### config.mk
export PLATFORM = ihp-sg13g2
export DESIGN_NAME = ps_mm_region_writer_flat
export DESIGN_NICKNAME = d
export VERILOG_FILES = /design/src/rtl/ps_mm_region_writer_if.sv /design/src/rtl/ps_mm_region_writer.sv /design/src/flat_wrapper.sv
export SDC_FILE = /design/constraint.sdc
export NUM_CORES = 1
export LEC_CHECK = 0
export BUFFER_PORTS_ARGS = -buffer_cell sg13g2_buf_2
export CORE_AREA = 18 18 187 190
export CTS_CLUSTER_SIZE = 8
export DETAILED_ROUTE_END_ITERATION = 12
export DIE_AREA = 0 0 205 208
export GPL_TIMING_DRIVEN = 0
export PLACE_DENSITY = 0.93
export SLEW_MARGIN = 15
export SYNTH_ARGS = -nofsm -noshare
export SYNTH_HDL_FRONTEND = slang
export SYNTH_SLANG_ARGS = --single-unit
### constraint.sdc
create_clock -name clk -period 6.33 [get_ports clk]
set_input_delay 1.5825 -clock clk [delete_from_list [all_inputs] [get_ports clk]]
set_output_delay 1.5825 -clock clk [all_outputs]
set_load 0.005 [all_outputs]
### src/rtl/ps_mm_region_writer_if.sv
// Interface: stream-in / memory-write-out / status bundle for ps_mm_region_writer.
// Latency: none (wires only).
// Backpressure: i_rdy from the writer, m_busy from the memory side.
interface ps_mm_region_writer_if #(
  parameter int DWIDTH  = 32,
  parameter int AWIDTH  = 16,
  parameter int SYMBOLS = 4,
  parameter int LWIDTH  = 16
);
  logic [AWIDTH-1:0]          cfg_base;
  logic [AWIDTH-1:0]          cfg_size;
  logic [DWIDTH-1:0]          i_dat;
  logic [$clog2(SYMBOLS)-1:0] i_mty;
  logic                       i_val;
  logic                       i_eop;
  logic                       i_rdy;
  logic [AWIDTH-1:0]          m_addr;
  logic [SYMBOLS-1:0]         m_bena;
  logic                       m_wreq;
  logic [DWIDTH-1:0]          m_wdat;
  logic                       m_busy;
  logic [LWIDTH-1:0]          st_len;
  logic [LWIDTH-1:0]          st_wr;
  logic                       st_ovf;
  logic                       st_val;

  // Writer side
  modport slave (
    input  cfg_base, cfg_size, i_dat, i_mty, i_val, i_eop, m_busy,
    output i_rdy, m_addr, m_bena, m_wreq, m_wdat, st_len, st_wr, st_ovf, st_val
  );

  // Environment side (packet source, memory port, status consumer)
  modport master (
    output cfg_base, cfg_size, i_dat, i_mty, i_val, i_eop, m_busy,
    input  i_rdy, m_addr, m_bena, m_wreq, m_wdat, st_len, st_wr, st_ovf, st_val
  );
endinterface

### src/rtl/ps_mm_region_writer.sv
// Purpose: write packet beats into region [base, base+size); truncate, or wrap to base when PS_MM_REGION_WRITER_WRAP_EN is defined.
// Latency: write request and per-packet status appear 1 cycle after beat acceptance.
// Backpressure: one-entry write register; i_rdy low only while a request is stalled by m_busy.
module ps_mm_region_writer #(
  parameter int DWIDTH  = 32,
  parameter int AWIDTH  = 16,
  parameter int SYMBOLS = 4,
  parameter int LWIDTH  = 16
) (
  input  logic                  clk,
  input  logic                  reset,
  ps_mm_region_writer_if.slave  bus
);

  typedef enum logic {ST_BODY = 1'b0, ST_SOP = 1'b1} state_t;

  state_t              state_q, state_d;
  logic [AWIDTH-1:0]   base_q, base_d;
  logic [AWIDTH-1:0]   size_q, size_d;
  logic [AWIDTH-1:0]   off_q, off_d;
  logic                full_q, full_d;   // offset has reached size at least once
  logic                ovf_q, ovf_d;
  logic [LWIDTH-1:0]   len_q, len_d;
  logic [LWIDTH-1:0]   wr_q, wr_d;

  logic                m_wreq_q, m_wreq_d;
  logic [AWIDTH-1:0]   m_addr_q, m_addr_d;
  logic [SYMBOLS-1:0]  m_bena_q, m_bena_d;
  logic [DWIDTH-1:0]   m_wdat_q, m_wdat_d;

  logic                st_val_q, st_val_d;
  logic [LWIDTH-1:0]   st_len_q, st_len_d;
  logic [LWIDTH-1:0]   st_wr_q, st_wr_d;
  logic                st_ovf_q, st_ovf_d;

  // Per-beat working values: SOP beats see fresh config and cleared counters
  logic                accept;
  logic                do_write;
  logic                cur_full, cur_ovf;
  logic [AWIDTH-1:0]   cur_base, cur_size, cur_off, off_inc;
  logic [LWIDTH-1:0]   cur_len, cur_wr;

  assign bus.i_rdy  = ~m_wreq_q | ~bus.m_busy;
  assign accept     = bus.i_val & bus.i_rdy;

  assign bus.m_wreq = m_wreq_q;
  assign bus.m_addr = m_addr_q;
  assign bus.m_bena = m_bena_q;
  assign bus.m_wdat = m_wdat_q;
  assign bus.st_val = st_val_q;
  assign bus.st_len = st_len_q;
  assign bus.st_wr  = st_wr_q;
  assign bus.st_ovf = st_ovf_q;

  // Next-state: packet tracking, write register load/drain, status strobe
  always_comb begin
    state_d  = state_q;
    base_d   = base_q;
    size_d   = size_q;
    off_d    = off_q;
    full_d   = full_q;
    ovf_d    = ovf_q;
    len_d    = len_q;
    wr_d     = wr_q;
    m_wreq_d = m_wreq_q;
    m_addr_d = m_addr_q;
    m_bena_d = m_bena_q;
    m_wdat_d = m_wdat_q;
    st_val_d = 1'b0;
    st_len_d = st_len_q;
    st_wr_d  = st_wr_q;
    st_ovf_d = st_ovf_q;

    if (state_q == ST_SOP) begin
      cur_base = bus.cfg_base;
      cur_size = bus.cfg_size;
      cur_off  = '0;
      cur_full = 1'b0;
      cur_ovf  = 1'b0;
      cur_len  = '0;
      cur_wr   = '0;
    end else begin
      cur_base = base_q;
      cur_size = size_q;
      cur_off  = off_q;
      cur_full = full_q;
      cur_ovf  = ovf_q;
      cur_len  = len_q;
      cur_wr   = wr_q;
    end
    do_write = (cur_off < cur_size);
    off_inc  = cur_off + AWIDTH'(1);

    if (accept) begin
      state_d = bus.i_eop ? ST_SOP : ST_BODY;
      base_d  = cur_base;
      size_d  = cur_size;
      // A beat arriving once the region is used up (or empty) marks overflow
      ovf_d   = cur_ovf | cur_full | (cur_size == '0);
      len_d   = (cur_len == {LWIDTH{1'b1}}) ? cur_len : cur_len + LWIDTH'(1);

      if (do_write) begin
        full_d = cur_full | (off_inc == cur_size);
`ifdef PS_MM_REGION_WRITER_WRAP_EN
        off_d  = (off_inc == cur_size) ? '0 : off_inc;
`else
        off_d  = off_inc;
`endif
        wr_d     = (cur_wr == {LWIDTH{1'b1}}) ? cur_wr : cur_wr + LWIDTH'(1);
        m_addr_d = cur_base + cur_off;
        m_wdat_d = bus.i_dat;
        m_bena_d = bus.i_eop ? ({SYMBOLS{1'b1}} >> bus.i_mty) : {SYMBOLS{1'b1}};
      end else begin
        off_d  = cur_off;
        full_d = cur_full;
        wr_d   = cur_wr;
      end
      m_wreq_d = do_write;

      if (bus.i_eop) begin
        st_val_d = 1'b1;
        st_len_d = len_d;
        st_wr_d  = wr_d;
        st_ovf_d = ovf_d;
      end
    end else if (!bus.m_busy) begin
      m_wreq_d = 1'b0;
    end
  end

  // State registers with asynchronous reset; reset discards any pending write
  always_ff @(posedge clk or posedge reset) begin
    if (reset) begin
      state_q  <= ST_SOP;
      base_q   <= '0;
      size_q   <= '0;
      off_q    <= '0;
      full_q   <= 1'b0;
      ovf_q    <= 1'b0;
      len_q    <= '0;
      wr_q     <= '0;
      m_wreq_q <= 1'b0;
      m_addr_q <= '0;
      m_bena_q <= '0;
      m_wdat_q <= '0;
      st_val_q <= 1'b0;
      st_len_q <= '0;
      st_wr_q  <= '0;
      st_ovf_q <= 1'b0;
    end else begin
      state_q  <= state_d;
      base_q   <= base_d;
      size_q   <= size_d;
      off_q    <= off_d;
      full_q   <= full_d;
      ovf_q    <= ovf_d;
      len_q    <= len_d;
      wr_q     <= wr_d;
      m_wreq_q <= m_wreq_d;
      m_addr_q <= m_addr_d;
      m_bena_q <= m_bena_d;
      m_wdat_q <= m_wdat_d;
      st_val_q <= st_val_d;
      st_len_q <= st_len_d;
      st_wr_q  <= st_wr_d;
      st_ovf_q <= st_ovf_d;
    end
  end

endmodule

### src/flat_wrapper.sv
// flat-port wrapper written by rule: the top's interface ports become plain ports
module ps_mm_region_writer_flat 
#(
  parameter int DWIDTH  = 32,
  parameter int AWIDTH  = 16,
  parameter int SYMBOLS = 4,
  parameter int LWIDTH  = 16
)
  (clk, reset, bus_cfg_base, bus_cfg_size, bus_i_dat, bus_i_mty, bus_i_val, bus_i_eop, bus_m_busy, bus_i_rdy, bus_m_addr, bus_m_bena, bus_m_wreq, bus_m_wdat, bus_st_len, bus_st_wr, bus_st_ovf, bus_st_val);
  ps_mm_region_writer_if #(.DWIDTH(DWIDTH), .AWIDTH(AWIDTH), .SYMBOLS(SYMBOLS), .LWIDTH(LWIDTH)) bus_i ();
  input  logic clk;
  input  logic reset;
  input wire logic [$bits(bus_i.cfg_base)-1:0] bus_cfg_base;
  input wire logic [$bits(bus_i.cfg_size)-1:0] bus_cfg_size;
  input wire logic [$bits(bus_i.i_dat)-1:0] bus_i_dat;
  input wire logic [$bits(bus_i.i_mty)-1:0] bus_i_mty;
  input wire logic [$bits(bus_i.i_val)-1:0] bus_i_val;
  input wire logic [$bits(bus_i.i_eop)-1:0] bus_i_eop;
  input wire logic [$bits(bus_i.m_busy)-1:0] bus_m_busy;
  output wire logic [$bits(bus_i.i_rdy)-1:0] bus_i_rdy;
  output wire logic [$bits(bus_i.m_addr)-1:0] bus_m_addr;
  output wire logic [$bits(bus_i.m_bena)-1:0] bus_m_bena;
  output wire logic [$bits(bus_i.m_wreq)-1:0] bus_m_wreq;
  output wire logic [$bits(bus_i.m_wdat)-1:0] bus_m_wdat;
  output wire logic [$bits(bus_i.st_len)-1:0] bus_st_len;
  output wire logic [$bits(bus_i.st_wr)-1:0] bus_st_wr;
  output wire logic [$bits(bus_i.st_ovf)-1:0] bus_st_ovf;
  output wire logic [$bits(bus_i.st_val)-1:0] bus_st_val;
  assign bus_i.cfg_base = bus_cfg_base;
  assign bus_i.cfg_size = bus_cfg_size;
  assign bus_i.i_dat = bus_i_dat;
  assign bus_i.i_mty = bus_i_mty;
  assign bus_i.i_val = bus_i_val;
  assign bus_i.i_eop = bus_i_eop;
  assign bus_i.m_busy = bus_m_busy;
  assign bus_i_rdy = bus_i.i_rdy;
  assign bus_m_addr = bus_i.m_addr;
  assign bus_m_bena = bus_i.m_bena;
  assign bus_m_wreq = bus_i.m_wreq;
  assign bus_m_wdat = bus_i.m_wdat;
  assign bus_st_len = bus_i.st_len;
  assign bus_st_wr = bus_i.st_wr;
  assign bus_st_ovf = bus_i.st_ovf;
  assign bus_st_val = bus_i.st_val;
  ps_mm_region_writer #(.DWIDTH(DWIDTH), .AWIDTH(AWIDTH), .SYMBOLS(SYMBOLS), .LWIDTH(LWIDTH)) u_core (.clk(clk), .reset(reset), .bus(bus_i));
endmodule
==> Word-level counts from Yosys, hierarchy flattened <==
Index checks and enable logic that the tools add are counted.
{ "op_classes": {"n_bitwise": 7, "n_eq_ne": 4, "addsub": 4, "n_mux": 17, "n_shift": 1, "n_reduce_logical": 3, "magnitude_cmp": 1} }
{ "ops": {"columns": ["operator", "count"], "rows": [
  ["two-way mux 16 bit", 9],
  ["adder 16 x 1 -> 16 bit, second input constant", 3],
  ["== test 16 bit, second input constant", 2],
  ["adder 16 bit", 1],
  ["== test 16 bit", 1],
  ["zero test 16 bit", 1],
  ["< comparator 16 bit", 1],
  ["two-way mux 1 bit", 7],
  ["two-way mux 4 bit", 1],
  ["bitwise OR 1 bit", 4],
  ["AND reduction 2 bit", 2],
  ["right shift 4 x 2 -> 4 bit, first input constant", 1],
  ["!= test 2 x 1 -> 1 bit, second input constant", 1],
  ["inverter 1 bit", 2],
  ["bitwise AND 1 bit", 1]
]} }
{ "word_totals": {"ff_bits": 170, "elab_cells": 53, "out_inout_bits": 88, "input_bits": 71} }

==> Logic depth before layout (Yosys ltp) <==
Gate-level depths: netlist (run 1).
{ "logic_depth": {"word_depth": 5, "ltp_mapped": 14, "ltp_nobuf": 9} }

==> Worst setup path after synthesis (run 1) <==
Ideal clock, no wire load.
{ "synth_timing": {"kind": "input to output", "start": "input bus_m_busy", "end": "output bus_i_rdy", "t_arrival_ns": 1.656, "stages": 1, "path_slack_ns": 3.092, "n_path_buf": 0, "required_ns": 4.747, "cell_sequence": "nand2_1"} }
{ "synth_between": {"elab_chain_cells": 2} }
{ "synth_lines": {"columns": ["item", "line_no", "rtl"], "rows": [
  ["start: declaration", "flat_wrapper.sv:19", "input wire logic [$bits(bus_i.m_busy)-1:0] bus_m_busy;"],
  ["inverter 1 bit", "ps_mm_region_writer.sv:43", "assign bus.i_rdy = ~m_wreq_q | ~bus.m_busy;"],
  ["bitwise OR 1 bit", "ps_mm_region_writer.sv:43", null],
  ["end: declaration", "flat_wrapper.sv:20", "output wire logic [$bits(bus_i.i_rdy)-1:0] bus_i_rdy;"]
]} }
Every way passes these cells.

==> Worst setup path after layout (run 1) <==
{ "layout_timing": {"start": "register u_core.state_q", "end": "register u_core.st_len_q[10], in the netlist u_core.bus.st_len[10]"} }
{ "layout_between": {"elab_chain_cells": 3, "elab_cells_between_ends": 4, "classes_between": "add/sub (1); eq/ne (1); mux (2)"} }
{ "layout_lines": {"columns": ["item", "line_no", "rtl"], "rows": [
  ["start: declaration", "ps_mm_region_writer.sv:17", "state_t state_q, state_d;"],
  ["start signal: assignment", "ps_mm_region_writer.sv:151", "state_q <= state_d;"],
  ["two-way mux 16 bit *", "ps_mm_region_writer.sv:74", "if (state_q == ST_SOP) begin"],
  ["adder 16 x 1 -> 16 bit / == test 16 bit (equally long branches)", "ps_mm_region_writer.sv:100", "len_d = (cur_len == {LWIDTH{1'b1}}) ? cur_len : cur_len + LWIDTH'(1);"],
  ["two-way mux 16 bit *", "ps_mm_region_writer.sv:100", null],
  ["end signal: assignment", "ps_mm_region_writer.sv:164", "st_len_q <= st_len_d;"],
  ["end: declaration", "ps_mm_region_writer.sv:32", "logic [LWIDTH-1:0] st_len_q, st_len_d;"]
]} }
Every way passes the cells marked *; elsewhere a longest branch is shown, timed or not.
A chain may end at the register's enable or synchronous reset.

==> results of run 1 <==
## logic make-up (layout without fill, tap and decap cells)
kind of cell	Yosys count	after routing	share of synthesized area
buffers and inverters	148	455	0.0743
multiplexers	66	66	0.0684
XOR/XNOR	59	59	0.0489
flip-flops	170	170	0.476
AO/OA/AOI/OAI	276	276	0.153
AND/OR/NAND/NOR	352	352	0.179
## through the flow
stage | power, mW | std cells | hold slack [ns]
final | 3.71 | 1378 | 0.283
after CTS | 3.68 | 1378 | 0.285
after detailed placement | 2.55 | 1319 | 0.277
after global routing | 3.81 | 1378 | 0.305
after global placement | 2.50 | 1229 | 0.272
after floorplan | 2.27 | 1071 | 0.270
## area by class of cell
type	instances	area (µm²)	area share
Buffer	91	989	0.0468
Clock buffer	49	1500	0.0711
Clock inverter	10	54.4	0.00257
Inverter	57	312	0.0148
Multi-Input combinational cell	753	7870	0.372
Sequential cell	170	8330	0.394
Timing Repair Buffer	248	2090	0.0987
## worst register-to-register path: cells and delay by family, from the launching register on
kind | cells | stage delay, ns
buf+inv | 16 | 3.21
compound gates | 2 | 0.32
flops | 1 | 0.18
## metal layers
| layer | part of all wire | track usage | up-vias |
|---|---|---|---|
| Metal5 | 0.0053 | 0 | - |
| Metal4 | 0.14 | 0.0348 | 42 |
| Metal3 | 0.39 | 0.205 | 932 |
| Metal2 | 0.47 | 0.400 | 4663 |
| Metal1 | - | - | 4461 |
## power groups by stage
stage               sequential [mW]  clock (mW)  combinational, mW
CTS                            1.83        1.12              0.738
global placement               1.84           0              0.653
finish                         1.83        1.12              0.749
detailed placement             1.84           0              0.709
global route                   1.85        1.16              0.804
floorplan                      1.82           0              0.443
## cells in the mapped netlist
library cell	n
sg13g2_nor4_2	2
sg13g2_xnor2_1	46
sg13g2_nor3_1	20
sg13g2_o21ai_1	136
sg13g2_nand3b_1	4
sg13g2_nor4_1	20
sg13g2_and3_1	7
sg13g2_a22oi_1	30
sg13g2_xor2_1	13
sg13g2_a221oi_1	10
sg13g2_nor2_1	55
sg13g2_dlygate4sd2_1	1
sg13g2_buf_16	2
sg13g2_mux2_1	66
sg13g2_nand2b_1	19
sg13g2_inv_2	1
sg13g2_and4_1	3
sg13g2_nand4_1	23
sg13g2_a21oi_1	83
sg13g2_dfrbpq_1	170
sg13g2_and2_1	19
sg13g2_a21oi_2	6
sg13g2_nand3_1	32
sg13g2_buf_4	4
sg13g2_nor2b_1	19
sg13g2_or3_1	5
sg13g2_inv_1	56
sg13g2_a21o_1	11
sg13g2_nand2_2	1
sg13g2_buf_1	53
sg13g2_or4_1	5
sg13g2_nor3_2	1
sg13g2_or2_1	14
sg13g2_buf_8	11
sg13g2_nand2_1	100
sg13g2_buf_2	20
sg13g2_nor2_2	3
## path summary, 6_finish.rpt
kind	from	end	slack (ns)	cells after the start
min in group asynchronous	reset	u_core.bus.m_wreq$_DFFE_PP0P_	1.84	4
hold / removal	u_core.bus.st_wr[0]$_DFFE_PP0P_	u_core.bus.st_wr[0]$_DFFE_PP0P_	0.28	2
hold reg to reg	u_core.bus.st_wr[0]$_DFFE_PP0P_	u_core.bus.st_wr[0]$_DFFE_PP0P_	0.28	2
setup / recovery	u_core.state_q$_DFFE_PP1P_	u_core.bus.st_len[10]$_DFFE_PP0P_	2.49	18
setup reg to reg	u_core.state_q$_DFFE_PP1P_	u_core.bus.st_len[10]$_DFFE_PP0P_	2.49	18
max in group asynchronous	reset	u_core.bus.m_bena[2]$_DFFE_PP0P_	3.85	6
## sequential cells by signal, summed over array words and instances, names as in the netlist, 4 cells and up
signal,flops
u_core.off_q,16
u_core.bus.m_addr,16
u_core.size_q,16
u_core.bus.st_wr,16
u_core.base_q,16
u_core.wr_q,16
u_core.len_q,16
u_core.bus.m_wdat,32
u_core.bus.m_bena,4
u_core.bus.st_len,16
==> run_summary.xml, run 1 <==
<?xml version="1.0" encoding="UTF-8"?>
<metrics>
  <group name="route">
    <metric name="total_drc_errors_in_the_routed_layout" unit="">0</metric>
    <metric name="detail_route.wirelength.metal2" unit="µm">22900</metric>
    <metric name="number_of_search_and_repair_iterations_in_the_first_detailed_routing_pass" unit="">5</metric>
    <metric name="post_drt_via_cell_ratio" unit="">7.33</metric>
    <metric name="routed_length_per_placed_instance" unit="µm">35.6</metric>
    <metric name="detail_route.wirelength" unit="µm">49100</metric>
    <metric name="total_vias_in_the_final_route" unit="">10098</metric>
    <metric name="routed_wire_length_on_metal4" unit="µm">6930</metric>
    <metric name="drt-initial-drc-count" unit="">1167</metric>
    <metric name="metal3RoutedLength" unit="µm">19000</metric>
    <metric name="final_antenna_net_count" unit="">0</metric>
  </group>
  <group name="sta">
    <metric name="rsz_0062_raised_after_global_routing" unit="">no</metric>
    <metric name="fanout_violations" unit="">1</metric>
    <metric name="finalSetupViolCount" unit="">0</metric>
    <metric name="period_minus_slack" unit="ns">3.84</metric>
    <metric name="final_min_period_over_clock_period" unit="">0.606</metric>
    <metric name="slew_headroom" unit="">0.824</metric>
    <metric name="max_fclk" unit="MHz">261</metric>
    <metric name="fin_skew" unit="ns">0.0160</metric>
    <metric name="setup-tns-final" unit="ns">0</metric>
    <metric name="final-hold-violation-count" unit="">0</metric>
    <metric name="transition_at_the_pin_with_the_smallest_max_transition_slack" unit="ns">0.440</metric>
    <metric name="finalWorstSetupSlack" unit="ns">2.49</metric>
    <metric name="final-max-slew-violation-count" unit="">0</metric>
  </group>
  <group name="place">
    <metric name="detailedPlacementHpwl" unit="µm">35300</metric>
    <metric name="port_buffers" unit="">158</metric>
    <metric name="dp_worst_setup_slack" unit="ns">2.34</metric>
    <metric name="placedInstanceArea" unit="µm²">19600</metric>
    <metric name="gp_congestion" unit="">0.580</metric>
  </group>
  <group name="synth">
    <metric name="post-synth-top-area-cell" unit="">sg13g2_dfrbpq_1</metric>
    <metric name="yosys_warnings" unit="">1</metric>
    <metric name="synthTopCellsByArea" unit="">sg13g2_dfrbpq_1 48%, sg13g2_o21ai_1 7.1%, sg13g2_mux2_1 6.8%</metric>
    <metric name="synth.lib_cells_used.distinct" unit="">37</metric>
    <metric name="synth-seq-area-share" unit="">0.476</metric>
    <metric name="netlist_area_before_placement" unit="µm²">17500</metric>
    <metric name="yosys_register_bits" unit="">170</metric>
    <metric name="synth.avg_cell_area" unit="µm²">16.3</metric>
    <metric name="mappedNetlistNets" unit="">1142</metric>
    <metric name="synth_largest_type_area_fraction" unit="">0.476</metric>
    <metric name="netlist_instances" unit="">1071</metric>
  </group>
  <group name="clock_tree">
    <metric name="tritoncts" unit="">built</metric>
    <metric name="clk_transition_reported_paths" unit="ns">0.03</metric>
    <metric name="numCtsBuffers" unit="">49</metric>
    <metric name="tritoncts_num_sinks" unit="">170</metric>
    <metric name="worst_skew_pair_later_pin_latency" unit="ns">0.38</metric>
    <metric name="ctsRootBufferMaster" unit="">sg13g2_buf_8</metric>
    <metric name="cts_setup_buffers" unit="">0</metric>
    <metric name="count_of_instances_resized_after_the_clock_tree_is_built" unit="">0</metric>
    <metric name="cts_hold_buf" unit="">0</metric>
    <metric name="max-clock-path-buffers" unit="">3</metric>
    <metric name="h_tree_levels" unit="">5</metric>
  </group>
  <group name="setup_path">
    <metric name="critPathLaunchType" unit="">flip-flop</metric>
    <metric name="endpoint_kind" unit="">flip-flop</metric>
    <metric name="crit_family" unit="">buffers and inverters</metric>
    <metric name="critical_path_peak_fanout" unit="">8</metric>
    <metric name="required" unit="ns">6.56</metric>
    <metric name="crit_path_cell_trace" unit="">buf_8 -&gt; buf_1 -&gt; buf_8 -&gt; buf_1 -&gt; buf_8 -&gt; buf_1 -&gt; buf_8 -&gt; buf_1 -&gt; buf_1 -&gt; buf_1 -&gt; buf_1 -&gt; buf_1 -&gt; buf_1 -&gt; buf_1 -&gt; buf_1 -&gt; buf_1 -&gt; a21oi_1 -&gt; o21ai_1</metric>
    <metric name="critical_path.most_common_cell" unit="">sg13g2_buf_1</metric>
    <metric name="cp_slowest_cell" unit="">sg13g2_buf_1</metric>
    <metric name="arrival_time_of_data_at_the_critical_path_endpoint" unit="ns">4.06</metric>
    <metric name="path_buf_inv" unit="">16</metric>
    <metric name="worstSetupPathType" unit="">flip-flop to flip-flop</metric>
    <metric name="critical_path.max_stage_delay" unit="ns">0.29</metric>
  </group>
  <group name="job">
    <metric name="max_cap_viol_count" unit="">0</metric>
  </group>
  <group name="cells_and_area">
    <metric name="nets" unit="">1441</metric>
    <metric name="fin_area" unit="µm²">21100</metric>
    <metric name="n_fill_cell" unit="">1134</metric>
    <metric name="mostFrequentLayoutCell" unit="">sg13g2_buf_2</metric>
    <metric name="layout-drive-gt1-share" unit="">0.187</metric>
    <metric name="synth_to_layout_area_growth" unit="%">20.8</metric>
    <metric name="layout_common_cells" unit="">178 x sg13g2_buf_2, 170 x sg13g2_dfrbpq_1, 143 x sg13g2_buf_1, 136 x sg13g2_o21ai_1, 100 x sg13g2_nand2_1</metric>
    <metric name="n_antenna_cell" unit="">0</metric>
    <metric name="finalCoreUtilization" unit="">0.738</metric>
  </group>
  <group name="floorplan">
    <metric name="starting_density_of_the_core" unit="">0.611</metric>
    <metric name="fp.dieW" unit="µm">205</metric>
    <metric name="pin_count" unit="">159</metric>
    <metric name="std_cell_rows" unit="">45</metric>
    <metric name="die-height" unit="µm">208</metric>
    <metric name="placeableCoreArea" unit="µm²">28700</metric>
    <metric name="design.die.area" unit="µm²">42600</metric>
    <metric name="well_tap_count" unit="">0</metric>
  </group>
  <group name="power">
    <metric name="leakagePower" unit="nW">652</metric>
    <metric name="power.share.switching" unit="">0.241</metric>
    <metric name="vdd_drop_max" unit="V">0.00339</metric>
    <metric name="seqPwrFrac" unit="">0.495</metric>
    <metric name="netSwitchingPower" unit="mW">0.893</metric>
    <metric name="comb_power_share" unit="">0.202</metric>
    <metric name="p_per_area" unit="nW/µm²">175</metric>
    <metric name="intPower" unit="mW">2.81</metric>
    <metric name="clock_power_share" unit="">0.303</metric>
  </group>
  <group name="grt">
    <metric name="grt_max_degree" unit="">17</metric>
    <metric name="gr_util_all_layers" unit="">0.153</metric>
    <metric name="grt_pass1_wl" unit="µm">72900</metric>
    <metric name="first_global_vias" unit="">9501</metric>
    <metric name="grt-ovfl-total" unit="">0</metric>
    <metric name="number_of_antenna_violations_at_the_first_check_in_global_routing" unit="">0</metric>
  </group>
  <group name="status">
    <metric name="failing_checks" unit="">max-fanout violations</metric>
    <metric name="run_status" unit="">complete, but fails checks</metric>
  </group>
  <group name="min_path">
    <metric name="hold_class" unit="">flip-flop to flip-flop</metric>
  </group>
</metrics>
No activity file was read; power rests on OpenSTA's default activity.
==> run 2: changes to the inputs <==
--- a/config.mk
+++ b/config.mk
@@ -6,12 +6,12 @@
 export NUM_CORES = 1
 export LEC_CHECK = 0
 export BUFFER_PORTS_ARGS = -buffer_cell sg13g2_buf_2
-export CORE_AREA = 18 18 187 190
+export CORE_AREA = 18 18 203 206
 export CTS_CLUSTER_SIZE = 8
 export DETAILED_ROUTE_END_ITERATION = 12
-export DIE_AREA = 0 0 205 208
+export DIE_AREA = 0 0 221 224
 export GPL_TIMING_DRIVEN = 0
-export PLACE_DENSITY = 0.93
+export PLACE_DENSITY = 0.83
 export SLEW_MARGIN = 15
 export SYNTH_ARGS = -nofsm -noshare
 export SYNTH_HDL_FRONTEND = slang
==> constraint.sdc (replaced) <==
create_clock -name clk -period 3.15 [get_ports clk]
set_input_delay 0.7875 -clock clk [delete_from_list [all_inputs] [get_ports clk]]
set_output_delay 0.7875 -clock clk [all_outputs]
set_load 0.005 [all_outputs]
==> run 2 against run 1 <==
The run still ends with max-fanout violations unresolved. Via count decreased by 6.5%. Combinational power increased by 95%. Cell count stayed put. Sequential power increased by 100%. Setup slack worse by 2.4 ns. Global-route usage down 3.4 points. Flip-flop and latch count is the same. Design area about the same. Count of clock-buffer cells in the layout did not move. Sequential share of layout area about the same. Critical path type unchanged.
==> run_summary.xml, run 2 (same netlist as run 1, synthesis figures left out) <==
<?xml version="1.0" encoding="UTF-8"?>
<metrics>
  <group name="clock_tree">
    <metric name="cts_setup_buffers" unit="">0</metric>
    <metric name="tritoncts_num_sinks" unit="">170</metric>
    <metric name="clk_transition_reported_paths" unit="ns">0.03</metric>
    <metric name="worst_skew_pair_later_pin_latency" unit="ns">0.37</metric>
    <metric name="h_tree_levels" unit="">5</metric>
    <metric name="max-clock-path-buffers" unit="">3</metric>
    <metric name="ctsRootBufferMaster" unit="">sg13g2_buf_8</metric>
    <metric name="numCtsBuffers" unit="">49</metric>
    <metric name="cts_hold_buf" unit="">0</metric>
    <metric name="tritoncts" unit="">built</metric>
    <metric name="count_of_instances_resized_after_the_clock_tree_is_built" unit="">8</metric>
  </group>
  <group name="floorplan">
    <metric name="design.die.area" unit="µm²">49500</metric>
    <metric name="die-height" unit="µm">224</metric>
    <metric name="std_cell_rows" unit="">49</metric>
    <metric name="fp.dieW" unit="µm">221</metric>
    <metric name="well_tap_count" unit="">0</metric>
    <metric name="pin_count" unit="">159</metric>
    <metric name="starting_density_of_the_core" unit="">0.513</metric>
    <metric name="placeableCoreArea" unit="µm²">34100</metric>
  </group>
  <group name="grt">
    <metric name="number_of_antenna_violations_at_the_first_check_in_global_routing" unit="">0</metric>
    <metric name="grt_pass1_wl" unit="µm">67900</metric>
    <metric name="grt-ovfl-total" unit="">0</metric>
    <metric name="grt_max_degree" unit="">17</metric>
    <metric name="gr_util_all_layers" unit="">0.119</metric>
    <metric name="first_global_vias" unit="">9165</metric>
  </group>
  <group name="status">
    <metric name="run_status" unit="">complete, but fails checks</metric>
    <metric name="failing_checks" unit="">max-fanout violations</metric>
  </group>
  <group name="route">
    <metric name="drt-initial-drc-count" unit="">816</metric>
    <metric name="total_vias_in_the_final_route" unit="">9438</metric>
    <metric name="total_drc_errors_in_the_routed_layout" unit="">0</metric>
    <metric name="post_drt_via_cell_ratio" unit="">6.85</metric>
    <metric name="detail_route.wirelength" unit="µm">45300</metric>
    <metric name="number_of_search_and_repair_iterations_in_the_first_detailed_routing_pass" unit="">5</metric>
    <metric name="final_antenna_net_count" unit="">0</metric>
    <metric name="routed_length_per_placed_instance" unit="µm">32.8</metric>
  </group>
  <group name="sta">
    <metric name="finalWorstSetupSlack" unit="ns">0.138</metric>
    <metric name="final-hold-violation-count" unit="">0</metric>
    <metric name="slew_headroom" unit="">0.842</metric>
    <metric name="finalSetupViolCount" unit="">0</metric>
    <metric name="max_fclk" unit="MHz">332</metric>
    <metric name="fanout_violations" unit="">1</metric>
    <metric name="final_min_period_over_clock_period" unit="">0.956</metric>
    <metric name="final-max-slew-violation-count" unit="">0</metric>
    <metric name="worst_hold_slack" unit="ns">0.284</metric>
    <metric name="period_minus_slack" unit="ns">3.01</metric>
    <metric name="transition_at_the_pin_with_the_smallest_max_transition_slack" unit="ns">0.397</metric>
    <metric name="rsz_0062_raised_after_global_routing" unit="">no</metric>
    <metric name="fin_skew" unit="ns">0.00988</metric>
  </group>
  <group name="cells_and_area">
    <metric name="stdcell_count" unit="">1378</metric>
    <metric name="mostFrequentLayoutCell" unit="">sg13g2_buf_2</metric>
    <metric name="storage_element_area" unit="µm²">8330</metric>
    <metric name="layout-drive-gt1-share" unit="">0.194</metric>
    <metric name="largest_register_ffs" unit="">32</metric>
    <metric name="n_fill_cell" unit="">1690</metric>
    <metric name="finalCoreUtilization" unit="">0.620</metric>
    <metric name="multi_input_logic_area" unit="µm²">7870</metric>
    <metric name="layout_common_cells" unit="">187 x sg13g2_buf_2, 170 x sg13g2_dfrbpq_1, 136 x sg13g2_o21ai_1, 134 x sg13g2_buf_1, 100 x sg13g2_nand2_1</metric>
    <metric name="n_antenna_cell" unit="">0</metric>
    <metric name="nets" unit="">1441</metric>
    <metric name="synth_to_layout_area_growth" unit="%">20.9</metric>
  </group>
  <group name="setup_path">
    <metric name="arrival_time_of_data_at_the_critical_path_endpoint" unit="ns">3.25</metric>
    <metric name="worstSetupPathType" unit="">flip-flop to flip-flop</metric>
    <metric name="endpoint_kind" unit="">flip-flop</metric>
    <metric name="critPathLaunchType" unit="">flip-flop</metric>
    <metric name="worst-r2r-setup-slack" unit="ns">0.14</metric>
    <metric name="required" unit="ns">3.38</metric>
    <metric name="r2r_start" unit="">u_core.state_q$_DFFE_PP1P_</metric>
    <metric name="reg2regPathDepth" unit="">18</metric>
    <metric name="critical_path_peak_fanout" unit="">8</metric>
    <metric name="r2r_end" unit="">u_core.bus.st_len[14]$_DFFE_PP0P_</metric>
  </group>
  <group name="place">
    <metric name="dpl_cells" unit="">1319</metric>
    <metric name="gp_congestion" unit="">0.497</metric>
    <metric name="dp_worst_setup_slack" unit="ns">-0.437</metric>
    <metric name="detailedPlacementHpwl" unit="µm">34900</metric>
    <metric name="port_buffers" unit="">158</metric>
  </group>
  <group name="min_path">
    <metric name="hold_class" unit="">flip-flop to flip-flop</metric>
    <metric name="worstHoldStart" unit="">u_core.bus.st_len[10]$_DFFE_PP0P_</metric>
    <metric name="hold_path_depth" unit="">2</metric>
    <metric name="holdPathEnd" unit="">u_core.bus.st_len[10]$_DFFE_PP0P_</metric>
  </group>
  <group name="power">
    <metric name="leakagePower" unit="nW">969</metric>
    <metric name="vdd_drop_max" unit="V">0.00502</metric>
    <metric name="p_per_area" unit="nW/µm²">349</metric>
  </group>
  <group name="job">
    <metric name="max_cap_viol_count" unit="">0</metric>
  </group>
</metrics>
[run 2: critical path, stage by stage, from the launching register on]
cell             delay (ns)
sg13g2_dfrbpq_1        0.18
sg13g2_buf_8           0.08
sg13g2_buf_2           0.14
sg13g2_buf_8           0.11
sg13g2_buf_2           0.15
sg13g2_buf_8           0.11
sg13g2_buf_2           0.15
sg13g2_buf_8           0.12
sg13g2_buf_2           0.15
sg13g2_buf_1           0.18
sg13g2_buf_2           0.19
sg13g2_buf_1           0.13
sg13g2_buf_1           0.19
sg13g2_buf_1           0.18
sg13g2_buf_2           0.18
sg13g2_buf_1           0.17
sg13g2_buf_2           0.19
sg13g2_nand3b_1        0.15
sg13g2_o21ai_1         0.12
[run 2: power breakdown]
part	switching, mW	internal (mW)	total (mW)
sequential	0.203	3.47	3.67
clock	0.743	1.52	2.26
combinational	0.786	0.671	1.46
total	1.73	5.65	7.39
[run 2: worst max path at each step]
stage	cells past startpoint	to	slack, ns	from
6_report	18	u_core.bus.st_len[14]$_DFFE_PP0P_	0.14	u_core.state_q$_DFFE_PP1P_
5_1_grt	18	u_core.bus.st_len[14]$_DFFE_PP0P_	0.005	u_core.state_q$_DFFE_PP1P_
4_1_cts	18	u_core.bus.st_len[14]$_DFFE_PP0P_	0.09	u_core.state_q$_DFFE_PP1P_
3_5_place_dp	18	u_core.bus.st_len[14]$_DFFE_PP0P_	-0.44	u_core.state_q$_DFFE_PP1P_
3_3_place_gp	2	u_core.size_q[13]$_DFFE_PP0P_	0.05	reset
2_1_floorplan	1	u_core.base_q[0]$_DFFE_PP0P_	0.68	reset
[run 2: per-stage QoR]
step                TNS, ns  area (µm²)  total power, mW
finish                    0       21200             7.39
global route              0       21200             7.63
CTS                       0       21200             7.36
detailed placement   -13.49       19600             5.10
global placement          0       18900             5.01
floorplan                 0       17500             4.54
[run 2: area by class of cell]
cell class,count,share of cell area
clock inverters,10,0.00257
clock buffers,49,0.0711
multi-input cells,753,0.372
flip-flops and latches,170,0.394
plain buffers,91,0.0467
inverters,57,0.0148
repair buffers,248,0.0994
[run 2: metal layers]
layer | wire [µm] | track usage
Metal5 | 84 | 0
Metal3 | 18700 | 0.175
Metal2 | 22400 | 0.303
Metal4 | 3990 | 0.0127
